**src/rtl/board_pkg.sv**
```systemverilog
// Shared definitions for the iCE40 board tops: sequencer states, SB_IO pin
// types and warmboot image width.
package board_pkg;

    typedef enum logic [2:0] {
        ST_PWRUP,
        ST_IDLE,
        ST_RAIL_DOWN,
        ST_SETTLE,
        ST_ARM,
        ST_BOOT
    } seq_state_t;

    // SB_IO PIN_TYPE encodings used by the board tops for user pads.
    localparam logic [5:0] IOB_PIN_INPUT    = 6'b000001;
    localparam logic [5:0] IOB_PIN_OUTPUT   = 6'b011001;
    localparam logic [5:0] IOB_PIN_TRISTATE = 6'b101001;

    localparam int WB_IMAGE_W = 2;
    localparam int ARM_CYCLES = 2;

    function automatic int max_int(input int a, input int b);
        return (a > b) ? a : b;
    endfunction

endpackage

```
**src/rtl/step_timer.sv**
```systemverilog
// Loadable down-counter; done is high while the count sits at zero.
// It holds at zero rather than wrapping, so an idle timer stays done.
module step_timer #(
    parameter int               WIDTH       = 4,
    parameter logic [WIDTH-1:0] RESET_VALUE = '0
) (
    input  logic             clk_48mhz,
    input  logic             reset_n,
    input  logic             load,
    input  logic [WIDTH-1:0] load_value,
    output logic             done
);

    logic [WIDTH-1:0] count_q;

    // NOTE: sequential state uses non-blocking assignments so every flop
    // samples pre-edge values regardless of process ordering.
    always_ff @(posedge clk_48mhz or negedge reset_n) begin
        if (!reset_n) begin
            count_q <= RESET_VALUE;
        end else if (load) begin
            count_q <= load_value;
        end else if (count_q != '0) begin
            count_q <= count_q - WIDTH'(1);
        end
    end

    assign done = (count_q == '0);

endmodule

```
**src/rtl/warmboot_sequencer.sv**
```systemverilog
// Staged rail power-up, then on request: reverse rail power-down, settle,
// and drive SB_WARMBOOT select/boot to launch the chosen image.
module warmboot_sequencer
    import board_pkg::*;
#(
    parameter int                   NUM_RAILS     = 2,
    parameter logic [NUM_RAILS-1:0] RAIL_INIT_ON  = {NUM_RAILS{1'b1}},
    parameter int                   RAIL_STEP     = 48000,
    parameter int                   SETTLE_CYCLES = 480000,
    parameter int                   NUM_IMAGES    = 4
) (
    input  logic                  clk_48mhz,
    input  logic                  reset_n,
    input  logic                  req_valid,
    output logic                  req_ready,
    input  logic [1:0]            req_image,
    input  logic                  abort,
    output logic [NUM_RAILS-1:0]  rail_en,
    output logic                  pads_release,
    output logic [1:0]            wb_s,
    output logic                  wb_boot,
    output logic                  busy,
    output logic                  bad_image
);

    localparam int TIMER_W    = $clog2(max_int(RAIL_STEP, SETTLE_CYCLES) + 1);
    localparam int RAIL_IDX_W = (NUM_RAILS > 1) ? $clog2(NUM_RAILS) : 1;

    localparam logic [TIMER_W-1:0]    RAIL_STEP_M1 = TIMER_W'(RAIL_STEP - 1);
    localparam logic [TIMER_W-1:0]    SETTLE_M1    = TIMER_W'(SETTLE_CYCLES - 1);
    localparam logic [TIMER_W-1:0]    ARM_M1       = TIMER_W'(ARM_CYCLES - 1);
    localparam logic [RAIL_IDX_W-1:0] LAST_RAIL    = RAIL_IDX_W'(NUM_RAILS - 1);
    localparam logic [2:0]            NUM_IMAGES_L = 3'(NUM_IMAGES);

    seq_state_t state_q, state_d;

    logic [RAIL_IDX_W-1:0] rail_idx_q, rail_idx_d;
    logic [WB_IMAGE_W-1:0] image_q, image_d;
    logic [NUM_RAILS-1:0]  rail_en_q, rail_en_d;
    logic                  pads_release_q, pads_release_d;
    logic [WB_IMAGE_W-1:0] wb_s_q, wb_s_d;
    logic                  wb_boot_q, wb_boot_d;
    logic                  busy_q, busy_d;
    logic                  req_ready_q, req_ready_d;
    logic                  bad_image_q, bad_image_d;

    logic                  timer_load;
    logic [TIMER_W-1:0]    timer_value;
    logic                  timer_done;

    logic accept;
    logic abort_hit;
    logic image_oor;

    assign accept    = (state_q == ST_IDLE) && req_valid && req_ready_q;
    assign abort_hit = abort && ((state_q == ST_RAIL_DOWN) || (state_q == ST_SETTLE));
    assign image_oor = ({1'b0, req_image} >= NUM_IMAGES_L);

    step_timer #(
        .WIDTH       (TIMER_W),
        .RESET_VALUE (RAIL_STEP_M1)
    ) u_step_timer (
        .clk_48mhz  (clk_48mhz),
        .reset_n    (reset_n),
        .load       (timer_load),
        .load_value (timer_value),
        .done       (timer_done)
    );

    always_ff @(posedge clk_48mhz or negedge reset_n) begin
        if (!reset_n) begin
            state_q        <= ST_PWRUP;
            rail_idx_q     <= '0;
            image_q        <= '0;
            rail_en_q      <= '0;
            pads_release_q <= 1'b1;
            wb_s_q         <= '0;
            wb_boot_q      <= 1'b0;
            busy_q         <= 1'b1;
            req_ready_q    <= 1'b0;
            bad_image_q    <= 1'b0;
        end else begin
            state_q        <= state_d;
            rail_idx_q     <= rail_idx_d;
            image_q        <= image_d;
            rail_en_q      <= rail_en_d;
            pads_release_q <= pads_release_d;
            wb_s_q         <= wb_s_d;
            wb_boot_q      <= wb_boot_d;
            busy_q         <= busy_d;
            req_ready_q    <= req_ready_d;
            bad_image_q    <= bad_image_d;
        end
    end

    // NOTE: every variable gets a default first so no path infers a latch.
    always_comb begin
        state_d     = state_q;
        rail_idx_d  = rail_idx_q;
        image_d     = image_q;
        timer_load  = 1'b0;
        timer_value = RAIL_STEP_M1;
        unique case (state_q)
            ST_PWRUP: begin
                if (timer_done) begin
                    timer_load = 1'b1;
                    if (rail_idx_q == LAST_RAIL) begin
                        state_d = ST_IDLE;
                    end else begin
                        rail_idx_d = rail_idx_q + RAIL_IDX_W'(1);
                    end
                end
            end
            ST_IDLE: begin
                if (accept) begin
                    state_d    = ST_RAIL_DOWN;
                    rail_idx_d = LAST_RAIL;
                    image_d    = image_oor ? '0 : req_image;
                    timer_load = 1'b1;
                end
            end
            ST_RAIL_DOWN: begin
                if (abort) begin
                    state_d = ST_IDLE;
                end else if (timer_done) begin
                    timer_load = 1'b1;
                    if (rail_idx_q == '0) begin
                        state_d     = ST_SETTLE;
                        timer_value = SETTLE_M1;
                    end else begin
                        rail_idx_d = rail_idx_q - RAIL_IDX_W'(1);
                    end
                end
            end
            ST_SETTLE: begin
                if (abort) begin
                    state_d = ST_IDLE;
                end else if (timer_done) begin
                    state_d     = ST_ARM;
                    timer_load  = 1'b1;
                    timer_value = ARM_M1;
                end
            end
            ST_ARM: begin
                if (timer_done) begin
                    state_d = ST_BOOT;
                end
            end
            ST_BOOT: begin
                state_d = ST_BOOT;
            end
            default: begin
                state_d = ST_PWRUP;
            end
        endcase
    end

    // Output registers are loaded from the next state so every pin is a flop.
    always_comb begin
        rail_en_d   = rail_en_q;
        bad_image_d = bad_image_q;
        if ((state_q == ST_PWRUP) && timer_done && RAIL_INIT_ON[rail_idx_q]) begin
            rail_en_d[rail_idx_q] = 1'b1;
        end
        if (accept) begin
            rail_en_d[NUM_RAILS-1] = 1'b0;
            if (image_oor) begin
                bad_image_d = 1'b1;
            end
        end
        if ((state_q == ST_RAIL_DOWN) && timer_done && (rail_idx_q != '0)) begin
            rail_en_d[rail_idx_q - RAIL_IDX_W'(1)] = 1'b0;
        end
        if (abort_hit) begin
            rail_en_d = RAIL_INIT_ON;
        end
        pads_release_d = (state_d != ST_IDLE);
        busy_d         = (state_d != ST_IDLE);
        req_ready_d    = (state_d == ST_IDLE);
        wb_s_d         = ((state_d == ST_ARM) || (state_d == ST_BOOT)) ? image_d : '0;
        wb_boot_d      = (state_d == ST_BOOT);
    end

    assign rail_en      = rail_en_q;
    assign pads_release = pads_release_q;
    assign wb_s         = wb_s_q;
    assign wb_boot      = wb_boot_q;
    assign busy         = busy_q;
    assign req_ready    = req_ready_q;
    assign bad_image    = bad_image_q;

endmodule

```
**config.mk**
```make
export PLATFORM = ihp-sg13g2
export DESIGN_NAME = warmboot_sequencer
export DESIGN_NICKNAME = d
export VERILOG_FILES = /design/src/rtl/board_pkg.sv /design/src/rtl/step_timer.sv /design/src/rtl/warmboot_sequencer.sv
export SDC_FILE = /design/constraint.sdc
export NUM_CORES = 1
export LEC_CHECK = 0
export BUFFER_PORTS_ARGS = -buffer_cell sg13g2_buf_2
export CAP_MARGIN = 30
export CELL_PAD_IN_SITES_DETAIL_PLACEMENT = 1
export CELL_PAD_IN_SITES_GLOBAL_PLACEMENT = 1
export CORE_MARGIN = 22
export CORE_UTILIZATION = 30
export CTS_BUF_LIST = sg13g2_buf_4
export DETAILED_ROUTE_END_ITERATION = 6
export GPL_ROUTABILITY_DRIVEN = 0
export MAX_ROUTING_LAYER = Metal4
export PLACE_DENSITY_LB_ADDON = 0.1
export SYNTH_ARGS = -nofsm -noshare
export SYNTH_HDL_FRONTEND = slang
export SYNTH_SLANG_ARGS = --single-unit
```
**constraint.sdc**
```tcl
create_clock -name clk_48mhz -period 4.7 [get_ports clk_48mhz]
set_clock_uncertainty 0.15 [all_clocks]
set_input_delay 0.235 -clock clk_48mhz [delete_from_list [all_inputs] [get_ports clk_48mhz]]
set_output_delay 0.235 -clock clk_48mhz [all_outputs]
set_load 0.01 [all_outputs]
```
# Word-level counts from Yosys, hierarchy flattened
# Index checks and enable logic that the tools add are counted.
[word_totals] ff_bits=32 latch_bits=0 ramBits=0 rom_bits=0 elab_cells=91 n_memories=0
[classes] n_addsub=3 mul=0 div_mod_pow=0 order_cmp=4 eq_ne=13 shifts=0 n_mux=41 n_bitwise=3 reduce_logical=18
[op_table] operator="$mux 19" n=5
[op_table] operator="$pmux 19 s2" n=1
[op_table] operator="$mux 16" n=2
[op_table] operator="$mux 3" n=9
[op_table] operator="$logic_not 19->1" n=1
[op_table] operator="$reduce_bool 19->1" n=1
[op_table] operator="$sub 19x1->19 const B" n=1
[op_table] operator="$pmux 3 s6" n=1
[op_table] operator="$mux 1" n=13
[op_table] operator="$eq 3x3->1 const B" n=4
[op_table] operator="$mux 2" n=6
[op_table] operator="$logic_and 1x1->1" n=9
[op_table] operator="$ne 2x2->1 const B" n=4
[op_table] operator="$eq 3x1->1 const B" n=2
[op_table] operator="$eq 3x2->1 const B" n=2
[op_table] operator="$pmux 1 s3" n=2
[op_table] operator="$reduce_and 5->1" n=1
[op_table] operator="$lt 1x2->1 const B" n=2
[op_table] operator="$logic_not 3->1" n=1
[op_table] operator="$ne 3x1->1 const B" n=1
[op_table] operator="$reduce_bool 3->1" n=1
[op_table] operator="$and 2x2->2" n=1
[op_table] operator="$demux 1 s1" n=2
[op_table] operator="$ge 1x1->1 const B" n=2
[op_table] operator="other kinds (7)" n=8

# Longest topological paths before layout
# Gate-level depths: netlist of run 1.
[depth] ltp_word=10 mapped_depth=8 depth_no_buf=6

# By module
# Synthesis of run 1 repeated with hierarchy kept, for this count alone.
[hier_totals] hier_cells=197 hier_area_um2=3223.7
[by_module_without_submodules] module="step_timer" n_inst=1 cells_per_inst=125 area_each_um2=2011.9
[by_module_without_submodules] module="warmboot_sequencer" n_inst=1 cells_per_inst=72 area_each_um2=1211.9

# Worst setup path after synthesis of run 1
# No wires, ideal clock.
[synth_path] kind="reg2reg" from="register u_step_timer.count_q[1]" to="register busy_q, in the netlist busy" setup_ns=0.142 t_arrival_ns=1.211 path_slack_ns=3.198 stages_incl_launch_ff=8 path_cell_list="dfrbpq_1 > nand4_1 > or4_1 > buf_4 > nor3_2 > a21oi_1 > a221oi_1 > a221oi_1"
[synth_via] elab_chain_cells=5
[synth_rtl] element="from (decl)" line="step_timer.sv:14" source="logic [WIDTH-1:0] count_q;"
[synth_rtl] element="from (signal assigned)" line="step_timer.sv:22" source="count_q <= load_value;"
[synth_rtl] element="from (signal assigned)" line="step_timer.sv:24" source="count_q <= count_q - WIDTH'(1);"
[synth_rtl] element="$logic_not 19->1 (*)" line="step_timer.sv:28" source="assign done = (count_q == '0);"
[synth_rtl] element="$mux 3, on equally long branches" line="warmboot_sequencer.sv:138, warmboot_sequencer.sv:125"
[synth_rtl] element="$mux 3, on equally long branches" line="warmboot_sequencer.sv:136, warmboot_sequencer.sv:123"
[synth_rtl] element="$pmux 3 s6 (*)" line="warmboot_sequencer.sv:103" source="unique case (state_q)"
[synth_rtl] element="$ne 3x1->1 (*)" line="warmboot_sequencer.sv:178" source="busy_d = (state_d != ST_IDLE);"
[synth_rtl] element="to (signal assigned)" line="warmboot_sequencer.sv:90" source="busy_q <= busy_d;"
[synth_rtl] element="to (decl)" line="warmboot_sequencer.sv:43" source="logic busy_q, busy_d;"
# Mark *: on every way between the ends. The rest lies on a longest branch, timed or not.
# A chain may end at the register's enable or synchronous reset.

# Worst setup path after layout of run 1
[layout_path] from="register u_step_timer.count_q[10]" to="register wb_s_q[0], in the netlist wb_s[0]"
[layout_via] elab_chain_cells=7
[layout_rtl] element="$logic_not 19->1 (*)" line="step_timer.sv:28"
[layout_rtl] element="$mux 3, on equally long branches" line="warmboot_sequencer.sv:138, warmboot_sequencer.sv:125"
[layout_rtl] element="$mux 3, on equally long branches" line="warmboot_sequencer.sv:136, warmboot_sequencer.sv:123"
[layout_rtl] element="$pmux 3 s6 (*)" line="warmboot_sequencer.sv:103"
[layout_rtl] element="net state_d[2]" line="warmboot_sequencer.sv:35" source="seq_state_t state_q, state_d;"
[layout_rtl] element="$eq 3x3->1" line="warmboot_sequencer.sv:180" source="wb_s_d = ((state_d == ST_ARM) || (state_d == ST_BOOT)) ? image_d : '0;"
[layout_rtl] element="$logic_or 1x1->1 (*)" line="warmboot_sequencer.sv:180"
[layout_rtl] element="$mux 2 (*)" line="warmboot_sequencer.sv:180"
[layout_rtl] element="net wb_s_d[0]" line="warmboot_sequencer.sv:41" source="logic [WB_IMAGE_W-1:0] wb_s_q, wb_s_d;"
[layout_rtl] element="to (signal assigned)" line="warmboot_sequencer.sv:88" source="wb_s_q <= wb_s_d;"
[layout_rtl] element="to (decl)" line="warmboot_sequencer.sv:41"
# The timed path passes the listed nets; every way through them passes the cells marked *.

==> flow_summary.toml, run 1 <==
[worst_setup_path]
reg2reg_from = "u_step_timer.count_q[10]"
cp-end-kind = "flip-flop"
r2r_end = "wb_s[0]"
worstRegToRegCells = 8
arrival_ns = 2.02
crit_type = "reg -> reg"
worstPathRequired_ns = 4.66
r2r_setup_slack_ns = 2.64
cp_max_fo = 8
start_kind = "flip-flop"

[clock_tree]
cts_setup_buffers = 0
clk_latency_ns = 0.23
cts_buffers = 9
cts.sinks = 32
cts_tree = "built"
clk_pin_slew_ns = 0.04
root_buffer = "buf_4"
cts_htree_levels = 3
hold_buffers = 0
cts_buffer_depth = 2
cts_resized = 0

[pwr]
pwr_density_cell_nw_per_um2 = 149
leakage_nw = 403
ir_worst_vdd_uv = 732
finalPower_uw = 491

[hold_path]
min_to = "image_q[1]"
hold_path_class = "in -> reg"
hold_path_depth = 2
min_from = "req_image[1]"

[yosys]
yosys.area.top_type = "dfrbpq_1"
syn_area_per_cell_um2 = 16.4
postSynthCellCount = 186
synth_seq_area_share_pct = 51.5
synth_area_um2 = 3050
synth.distinct_cells = 28
synth.ff_latch_count = 32
ys_warn_count = 1
syn-num-nets = 192
synth.top_cell.area_share_pct = 51.5
synthTopCellsByArea = "dfrbpq_1 (51%), a21oi_1 (5.7%), o21ai_1 (4.8%), nand2_1 (4.1%), nand2b_1 (3.9%)"

[global_route]
grt_pass1_vias = 1466
grt_max_degree = 9
grt_antenna_before_repair = 0
grt_overflow = 0
grt_usage_pct = 5.73
grt_pass1_wl_um = 9300

[status]
status = "complete, no violations"

[cells_and_area]
drive_gt1_share_pct = 12.0
area_delta_synth_final_pct = 7.92
final_area_um2 = 3290
antennaDiodeCount = 0
nets = 217

[sta]
worstMarginPinSlew_ns = 0.357
finalCritPeriodShare_pct = 43.9
setup_viol = 0
rsz0062_at_grt = "false"
setup-tns-final_ns = 0
setup_slack_ns = 2.64
slew_headroom_pct = 85.8
hold_viol_final = 0
clock.fmax_mhz = 485
drv_fanout = 0
post-route-min-period_ns = 2.06
slew_violations = 0

[drt]
via_count = 1414
drtPass1Iterations = 4
drt-total-wl_um = 5970
via_per_inst = 6.77
drt_iter0_markers = 81
wl_per_cell_um = 28.5
drtAntennaViolNets = 0
drt_drc_violations_left = 0

[floorplanning]
tapCellCount = 0
die_area_um2 = 21000
row_count = 26
start_util_pct = 30.9
die_x_um = 145
io_pins = 15
die_h_um = 145
core-area_um2 = 9860

[placement]
io_buffers = 13
place_area_um2 = 3160
pre_cts_ws_ns = 2.64
dp_hpwl_um = 4540

[flow_run]
max_cap_viol_count = 0
synth_stat cells:
cell	instances
dfrbpq_1	32
a21oi_1	19
nand2_1	17
o21ai_1	16
nand2b_1	13
inv_1	10
nor2_1	10
and2_1	6
buf_1	6
nor3_1	6
nor4_1	5
nand3_1	4
nand3b_1	4
nand4_1	4
xor2_1	4
a21o_1	3
a221oi_1	3
a22oi_1	3
nor2b_1	3
or3_1	3
xnor2_1	3
buf_4	2
mux2_1	2
nor3_2	2
or2_1	2
or4_1	2
nor4_2	1
tielo	1
power by group:
group / switching, mW / internal (mW) / total (mW)
sequential: 0 / 0.351 / 0.351
combinational: 0.00448 / 0.00188 / 0.00637
clock: 0.0634 / 0.0698 / 0.134
total: 0.0679 / 0.422 / 0.491
cell families (layout without fill, tap and decap cells):
| logic type | after synthesis | in the layout | share of synthesized area (%) |
|---|---|---|---|
| AO/OA/AOI/OAI | 44 | 44 | 14.2 |
| other | 1 | 1 | 0.238 |
| buffers and inverters | 18 | 41 | 4.17 |
| flip-flops | 32 | 32 | 51.5 |
| XOR/XNOR | 7 | 7 | 3.34 |
| multiplexers | 2 | 2 | 1.19 |
| AND/OR/NAND/NOR | 82 | 82 | 25.4 |
registers in the layout, indices dropped and copies added, names as in the netlist:
name,count
wb_boot,1
image_q,2
u_step_timer.count_q,19
wb_s,2
req_ready,1
busy,1
state_q,3
rail_idx_q,1
rail_en,2
cell usage in the layout (no fill, tap or decap), types with 2 or more instances in the layout:
| cell | count |
|---|---|
| dfrbpq_1 | 32 |
| a21oi_1 | 19 |
| nand2_1 | 17 |
| o21ai_1 | 16 |
| nand2b_1 | 13 |
| buf_2 | 13 |
| inv_1 | 10 |
| nor2_1 | 10 |
| buf_4 | 9 |
| buf_1 | 9 |
| nor3_1 | 6 |
| and2_1 | 6 |
| nor4_1 | 5 |
| nand3b_1 | 4 |
| nand4_1 | 4 |
| nand3_1 | 4 |
| xor2_1 | 4 |
| nor2b_1 | 3 |
| a221oi_1 | 3 |
| or3_1 | 3 |
| a21o_1 | 3 |
| a22oi_1 | 3 |
| xnor2_1 | 3 |
| or4_1 | 2 |
| or2_1 | 2 |
| nor3_2 | 2 |
| mux2_1 | 2 |
layout make-up:
type                            count  area [um^2]
Multi-Input combinational cell    135         1340
Fill cell                         718         6570
Sequential cell                    32         1570
Inverter                           10         54.4
Tie cell                            1         7.26
Clock buffer                        9          131
Timing Repair Buffer               22          183
critical path, cell delays in order, from the launching register on:
cell      delay (ns)
dfrbpq_1        0.20
nand3b_1        0.25
nor4_1          0.21
nand4_1         0.34
buf_1           0.21
or3_1           0.21
buf_1           0.18
nand2_1         0.10
and2_1          0.09
stage by stage:
| step | util, % | instances | hold WS, ns |
|---|---|---|---|
| 3_5_place_dp | 32.0 | 200 | 0.146 |
| 4_1_cts | 33.3 | 209 | 0.0650 |
| 2_1_floorplan | - | 186 | 0.138 |
| 6_report | 33.3 | 209 | 0.0779 |
| 3_3_place_gp | 32.0 | 200 | 0.137 |
| 5_1_grt | 33.3 | 209 | 0.0563 |
worst max-delay path by stage:
stage,end,cells after the start,startpoint
detailed placement,wb_s[1],8,u_step_timer.count_q[10]
floorplan,busy,7,u_step_timer.count_q[1]
finish,wb_s[0],8,u_step_timer.count_q[10]
CTS,wb_s[1],8,u_step_timer.count_q[10]
global placement,busy,7,u_step_timer.count_q[0]
global route,wb_s[1],8,u_step_timer.count_q[10]
routing by layer:
| layer | wire (um) | global-route usage (%) | share of wire, % |
|---|---|---|---|
| Metal5 | 0 | - | 0 |
| Metal3 | 2900 | 7.16 | 49 |
| Metal2 | 3040 | 9.55 | 51 |
| Metal4 | 20 | 0 | 0.34 |
(Power assumes the default switching activity.)
==> run 2: changes to the inputs <==
--- a/config.mk
+++ b/config.mk
@@ -5,6 +5,7 @@
 export SDC_FILE = /design/constraint.sdc
 export NUM_CORES = 1
 export LEC_CHECK = 0
+export ABC_AREA = 1
 export BUFFER_PORTS_ARGS = -buffer_cell sg13g2_buf_2
 export CAP_MARGIN = 30
 export CELL_PAD_IN_SITES_DETAIL_PLACEMENT = 1
==> constraint.sdc (replaced) <==
create_clock -name clk_48mhz -period 2.2 [get_ports clk_48mhz]
set_clock_uncertainty 0.15 [all_clocks]
set_input_delay 0.11 -clock clk_48mhz [delete_from_list [all_inputs] [get_ports clk_48mhz]]
set_output_delay 0.11 -clock clk_48mhz [all_outputs]
set_load 0.01 [all_outputs]
==> flow_summary.toml, run 2 <==
[cells_and_area]
largest_register_ff_count = 19
final_cell_mix = "nand2_1 (36), dfrbpq_1 (29), buf_1 (27)"
layout_commonest_cell = "nand2_1"
reg_top3 = "u_step_timer.count_q x19, state_q x3"
regMostFlops = "u_step_timer.count_q"
n_fill_cell = 727
final_area_um2 = 3780
drive_gt1_share_pct = 25.3
area_delta_synth_final_pct = 22.4
antennaDiodeCount = 0
nets = 273

[hold_path]
min_from = "req_valid"
min_to = "rail_en[1]"
hold_path_depth = 4
hold_path_class = "in -> reg"

[yosys]
synth_common_cells = "nand2_1 (49), dfrbpq_1 (32), inv_1 (25), nand3_1 (25)"
synth_flop_cell = "dfrbpq_1"
synth.ff_latch_count = 32
synth_comb_area_leader = "simple AND/OR/NAND/NOR gates"
synth_seq_area_share_pct = 50.7
synthTopCellsByArea = "dfrbpq_1 (51%), nand2_1 (12%), nand3_1 (7.3%), xnor2_1 (4.7%), inv_1 (4.4%)"
ys_warn_count = 1
synth.area.mux_share_pct = 0
syn_area_per_cell_um2 = 15.0
postSynthCellCount = 206
synth_compound_area_share_pct = 4.76
yosys.area.top_type = "dfrbpq_1"
synth.top_cell.area_share_pct = 50.7
synth_area_um2 = 3090
synth-simple-area-share_pct = 33.1
yosysMostFrequentCell = "nand2_1"
synth.distinct_cells = 20
synth_xor_area_share_pct = 4.70
syn-num-nets = 212

[worst_setup_path]
cp-end-kind = "flip-flop"
reg2reg_from = "u_step_timer.count_q[2]"
cp_top_family = "simple AND/OR/NAND/NOR gates"
cp.buffers_inverters = 5
start_kind = "flip-flop"
worstRegToRegCells = 15
arrival_ns = 2.11
r2r_end = "u_step_timer.count_q[2]"
cp_max_fo = 6
path_cells = "inv_1 -> nor3_2 -> nand4_1 -> nor3_2 -> nand4_1 -> nor3_2 -> buf_2 -> nand3_1 -> nor2_1 -> nand3_1 -> buf_2 -> nor2_2 -> inv_4 -> buf_8 -> nand2_1"
r2r_setup_slack_ns = 0.04
slowest_stage = "dfrbpq_2"
cp_common_cell = "nor3_2"
crit_type = "reg -> reg"
critPathMaxStageDelay_ns = 0.19
worstPathRequired_ns = 2.16

[global_route]
grt_max_degree = 9
grt_pass1_wl_um = 9710
grt_pass1_vias = 1567
grt_usage_pct = 5.78
grt_antenna_before_repair = 0
grt_overflow = 0

[clock_tree]
cts_htree_levels = 3
clk_latency_ns = 0.23
clk_pin_slew_ns = 0.04
cts.sinks = 32
cts_buffers = 9
cts_buffer_depth = 2
root_buffer = "buf_4"
cts_tree = "built"

[sta]
rsz0062_at_grt = "true"
fin_hold_ws_ns = 0.0737
worstMarginPinSlew_ns = 0.244
drv_fanout = 0
post-route-min-period_ns = 2.16
clock.fmax_mhz = 464
setup_viol = 0
setup_slack_ns = 0.0448
slew_violations = 0
hold_viol_final = 0
slew_headroom_pct = 90.3
finalCritPeriodShare_pct = 98.0

[drt]
drt_drc_violations_left = 0
drt-total-wl_um = 6280
via_per_inst = 5.65
routed-wl-metal3_um = 2550
metal2_length_um = 3700
route.metal4.wl_um = 43
via_count = 1497
drt_iter0_markers = 97
drtPass1Iterations = 4
drtAntennaViolNets = 0
wl_per_cell_um = 23.7

[placement]
place_area_um2 = 3350
dp_hpwl_um = 4690
io_buffers = 13
pre_cts_ws_ns = 0.0495

[status]
status = "complete, no violations"

[pwr]
ir_worst_vdd_uv = 2360
pwr_density_cell_nw_per_um2 = 280
leakage_nw = 380

[floorplanning]
start_util_pct = 31.0
core-area_um2 = 9950
row_count = 26
tapCellCount = 0
die_x_um = 145
die_h_um = 145
die_area_um2 = 21200
io_pins = 15

[flow_run]
max_cap_viol_count = 0
## run 2: cell count changes in the layout (fill, tap and decap cells not counted), sizes merged, moves of 9 or more
cell and delta:
nand2 +35, nand2b -9, o21ai -11, nand3 +21, buf +29, a21oi -9
inv +16
## run 2: layer usage
layer	share of wire [%]	GRT usage [%]	vias to the layer above
Metal1	-	-	810
Metal3	40	6.15	11
Metal5	0	-	-
Metal2	59	11.1	676
Metal4	0.68	0	0
## run 2: logic make-up (layout without fill, tap and decap cells)
kind of cell              count (synthesis)  count (layout)
and+or+nand+nor                         116             116
DFF                                      32              32
buffers and inverters                    31              90
AOI/OAI and AO/OA                        16              16
xor gates and xnor gates                 10              10
other                                     1               1
## run 2: worst max path at each step
| stage | startpoint | to | slack (ns) | cells after the start |
|---|---|---|---|---|
| finish | u_step_timer.count_q[2] | u_step_timer.count_q[2] | 0.04 | 15 |
| global route | u_step_timer.count_q[2] | req_ready | -0.15 | 15 |
| CTS | u_step_timer.count_q[0] | u_step_timer.count_q[8] | 0.03 | 13 |
| detailed placement | u_step_timer.count_q[0] | u_step_timer.count_q[8] | 0.05 | 13 |
| global placement | u_step_timer.count_q[0] | busy | 0.08 | 15 |
| floorplan | u_step_timer.count_q[0] | u_step_timer.count_q[1] | 0.12 | 14 |
## run 2: power by group
part | switching, mW | internal (mW) | total, mW
registers | 0 | 0.752 | 0.752
logic | 0.0103 | 0.00719 | 0.0175
clock network | 0.138 | 0.149 | 0.288
total | 0.149 | 0.908 | 1.06
## run 2: repair_timing
action	in CTS	in global routing
endpoints found under the setup margin	0	23
gates resized for setup	0	28
endpoints found under the hold margin	9	0
hold buffers	4	0
setup buffers	0	13
## run 2: worst register-to-register path, stage delays in order (launching register included)
cell and delay [ns]:
dfrbpq_2 0.19, inv_1 0.05, nor3_2 0.12, nand4_1 0.17, nor3_2 0.15, nand4_1 0.18
nor3_2 0.14, buf_2 0.11, nand3_1 0.10, nor2_1 0.09, nand3_1 0.15, buf_2 0.15
nor2_2 0.10, inv_4 0.06, buf_8 0.09, nand2_1 0.04
## run 2: cell type report
cell class / instances / area, um^2 / area share, %
tie: 1 / 7.26 / 0.192
sequential: 32 / 1570 / 41.6
inverter: 26 / 147 / 3.89
multi-input combinational: 142 / 1380 / 36.5
clock buffer: 9 / 131 / 3.45
timing repair buffer: 55 / 543 / 14.3
## run 2: per-stage QoR
stage / instances / setup TNS [ns] / power (mW) / utilization (%)
floorplan: 206 / 0 / 0.761 / -
global placement: 239 / 0 / 0.772 / 33.7
detailed placement: 239 / 0 / 0.773 / 33.7
CTS: 252 / 0 / 1.07 / 35.6
global route: 265 / -2.52 / 1.10 / 38.0
finish: 265 / 0 / 1.06 / 38.0
==> run 3: changes to the inputs <==
--- a/config.mk
+++ b/config.mk
@@ -11,7 +11,7 @@
 export CELL_PAD_IN_SITES_DETAIL_PLACEMENT = 1
 export CELL_PAD_IN_SITES_GLOBAL_PLACEMENT = 1
 export CORE_MARGIN = 22
-export CORE_UTILIZATION = 30
+export CORE_UTILIZATION = 48
 export CTS_BUF_LIST = sg13g2_buf_4
 export DETAILED_ROUTE_END_ITERATION = 6
 export GPL_ROUTABILITY_DRIVEN = 0
==> flow_summary.toml, run 3 (synthesized netlist as in run 2, its figures left out) <==
[global_route]
grt_max_degree = 9
grt_pass1_vias = 1555
grt_overflow = 0
grt_usage_pct = 7.95
grt_antenna_before_repair = 0
grt_pass1_wl_um = 9780

[drt]
via_per_inst = 5.72
drtAntennaViolNets = 0
drt_drc_violations_left = 0
drt-total-wl_um = 6840
drtPass1Iterations = 4
via_count = 1601
drt_iter0_markers = 88
wl_per_cell_um = 24.4

[pwr]
leakage_nw = 137
pwr_density_cell_nw_per_um2 = 263
ir_worst_vdd_uv = 2310
comb_power_share_pct = 1.7
p_switching_uw = 142
internal_power_uw = 908
p_clk_share_pct = 26.7
finalPower_mw = 1.05
netSwitchingFraction_pct = 13.5
p_seq_share_pct = 71.6

[cells_and_area]
area_delta_synth_final_pct = 29.4
nets = 288
final_cell_mix = "buf_1 (38), nand2_1 (29), dfrbpq_1 (29)"
antennaDiodeCount = 0
reg_top3 = "u_step_timer.count_q x19, state_q x3"
layout_commonest_cell = "buf_1"
largest_register_ff_count = 19
layoutNonFillerInstCount = 280
n_fill_cell = 440
regMostFlops = "u_step_timer.count_q"
drive_gt1_share_pct = 28.2
final_area_um2 = 4000

[worst_setup_path]
path_cells = "nand3_1 -> nor3_2 -> nand4_1 -> nor3_2 -> nand4_1 -> nor3_2 -> nand4_1 -> nor3_2 -> nor2_2 -> nand2_2 -> nand2_2 -> buf_8 -> nand2_1 -> nand2_1"
cp_max_fo = 8
worstPathRequired_ns = 2.15
cp.buffers_inverters = 1
critPathMaxStageDelay_ns = 0.21
cp_top_family = "simple AND/OR/NAND/NOR gates"
worstRegToRegCells = 14
cp_common_cell = "nor3_2"
cp.depth = 14
arrival_ns = 2.17
r2r_setup_slack_ns = -0.02
cp-end-kind = "flip-flop"
slowest_stage = "nand4_1"
crit_type = "reg -> reg"
start_kind = "flip-flop"

[floorplanning]
die_h_um = 124
row_count = 21
io_pins = 15
die_x_um = 124
core-area_um2 = 6330
start_util_pct = 48.9
die_area_um2 = 15400
tapCellCount = 0

[sta]
rsz0062_at_grt = "true"
worstMarginPinSlew_ns = 0.244
post-route-min-period_ns = 2.22
hold_viol_final = 0
finalCritPeriodShare_pct = 101
slew_violations = 0
clock.fmax_mhz = 451
drv_fanout = 0
slew_headroom_pct = 90.3
setup_slack_ns = -0.0168
setup_viol = 8

[clock_tree]
cts.sinks = 32
cts_buffer_depth = 2
root_buffer = "buf_4"
clk_latency_ns = 0.22
clk_pin_slew_ns = 0.04
cts_tree = "built"
cts_htree_levels = 3
cts_buffers = 9

[placement]
dp_hpwl_um = 4570
dp.cells = 238
pre_cts_ws_ns = -0.0168
place_area_um2 = 3370
io_buffers = 13

[status]
violations = "negative setup slack"
status = "finished with violations"

[flow_run]
max_cap_viol_count = 0

[hold_path]
hold_path_class = "in -> reg"
hold_path_depth = 4
## run 3: cell count changes in the layout (fill, tap and decap cells not counted), sizes merged
cell	change
buf	+15
## run 3: area by class of cell
class / count / area, um^2 / area share [%]
clock buffer: 9 / 131 / 3.27
inverter: 26 / 147 / 3.68
multi-input combinational: 142 / 1410 / 35.3
sequential: 32 / 1570 / 39.3
tie: 1 / 7.26 / 0.181
timing repair buffer: 70 / 729 / 18.2
## run 3: path summary, 6_finish.rpt
check,startpoint,to
min in group asynchronous,reset_n,u_step_timer.count_q[14]
min reg2reg,rail_en[0],rail_en[0]
max,u_step_timer.count_q[0],u_step_timer.count_q[1]
max in group asynchronous,reset_n,u_step_timer.count_q[2]
max reg2reg,u_step_timer.count_q[0],u_step_timer.count_q[1]
min,req_valid,rail_en[1]
## run 3: routing by layer
| metal | wire [um] | vias up | global-route usage, % |
|---|---|---|---|
| Metal4 | 105 | 0 | 0 |
| Metal5 | 0 | - | - |
| Metal2 | 4330 | 739 | 16.7 |
| Metal3 | 2400 | 25 | 7.35 |
| Metal1 | - | 837 | - |
## run 3: power groups by stage
stage          clock network [mW]  logic, mW  registers, mW
5_1_grt                     0.309     0.0191          0.751
3_5_place_dp                    0     0.0134          0.759
6_report                    0.281     0.0177          0.752
2_1_floorplan                   0   0.000969          0.760
3_3_place_gp                    0     0.0125          0.759
4_1_cts                     0.286     0.0176          0.752
## run 3: worst min-delay path, stage by stage
cell and delay, ns:
buf_2 0.06, nand2_1 0.05, nor2b_1 0.07, o21ai_1 0.12
## run 3: timing repair
item | in CTS | in global routing
setup buffers | 13 | 16
pin swaps | 6 | 18
gates cloned | 0 | 0
hold endpoints to repair | 11 | 0
hold buffers | 4 | 0
setup endpoints to repair | 16 | 23
resized for setup | 5 | 39
## run 3: through the flow
stage               TNS (ns)  hold slack, ns  util, %
finish               -0.0702           0.104     63.2
global route           -4.46           0.124     63.2
CTS                        0          0.0983     58.1
detailed placement   -0.0298           0.160     53.2
global placement           0           0.154     53.2
floorplan                  0          0.0570        -
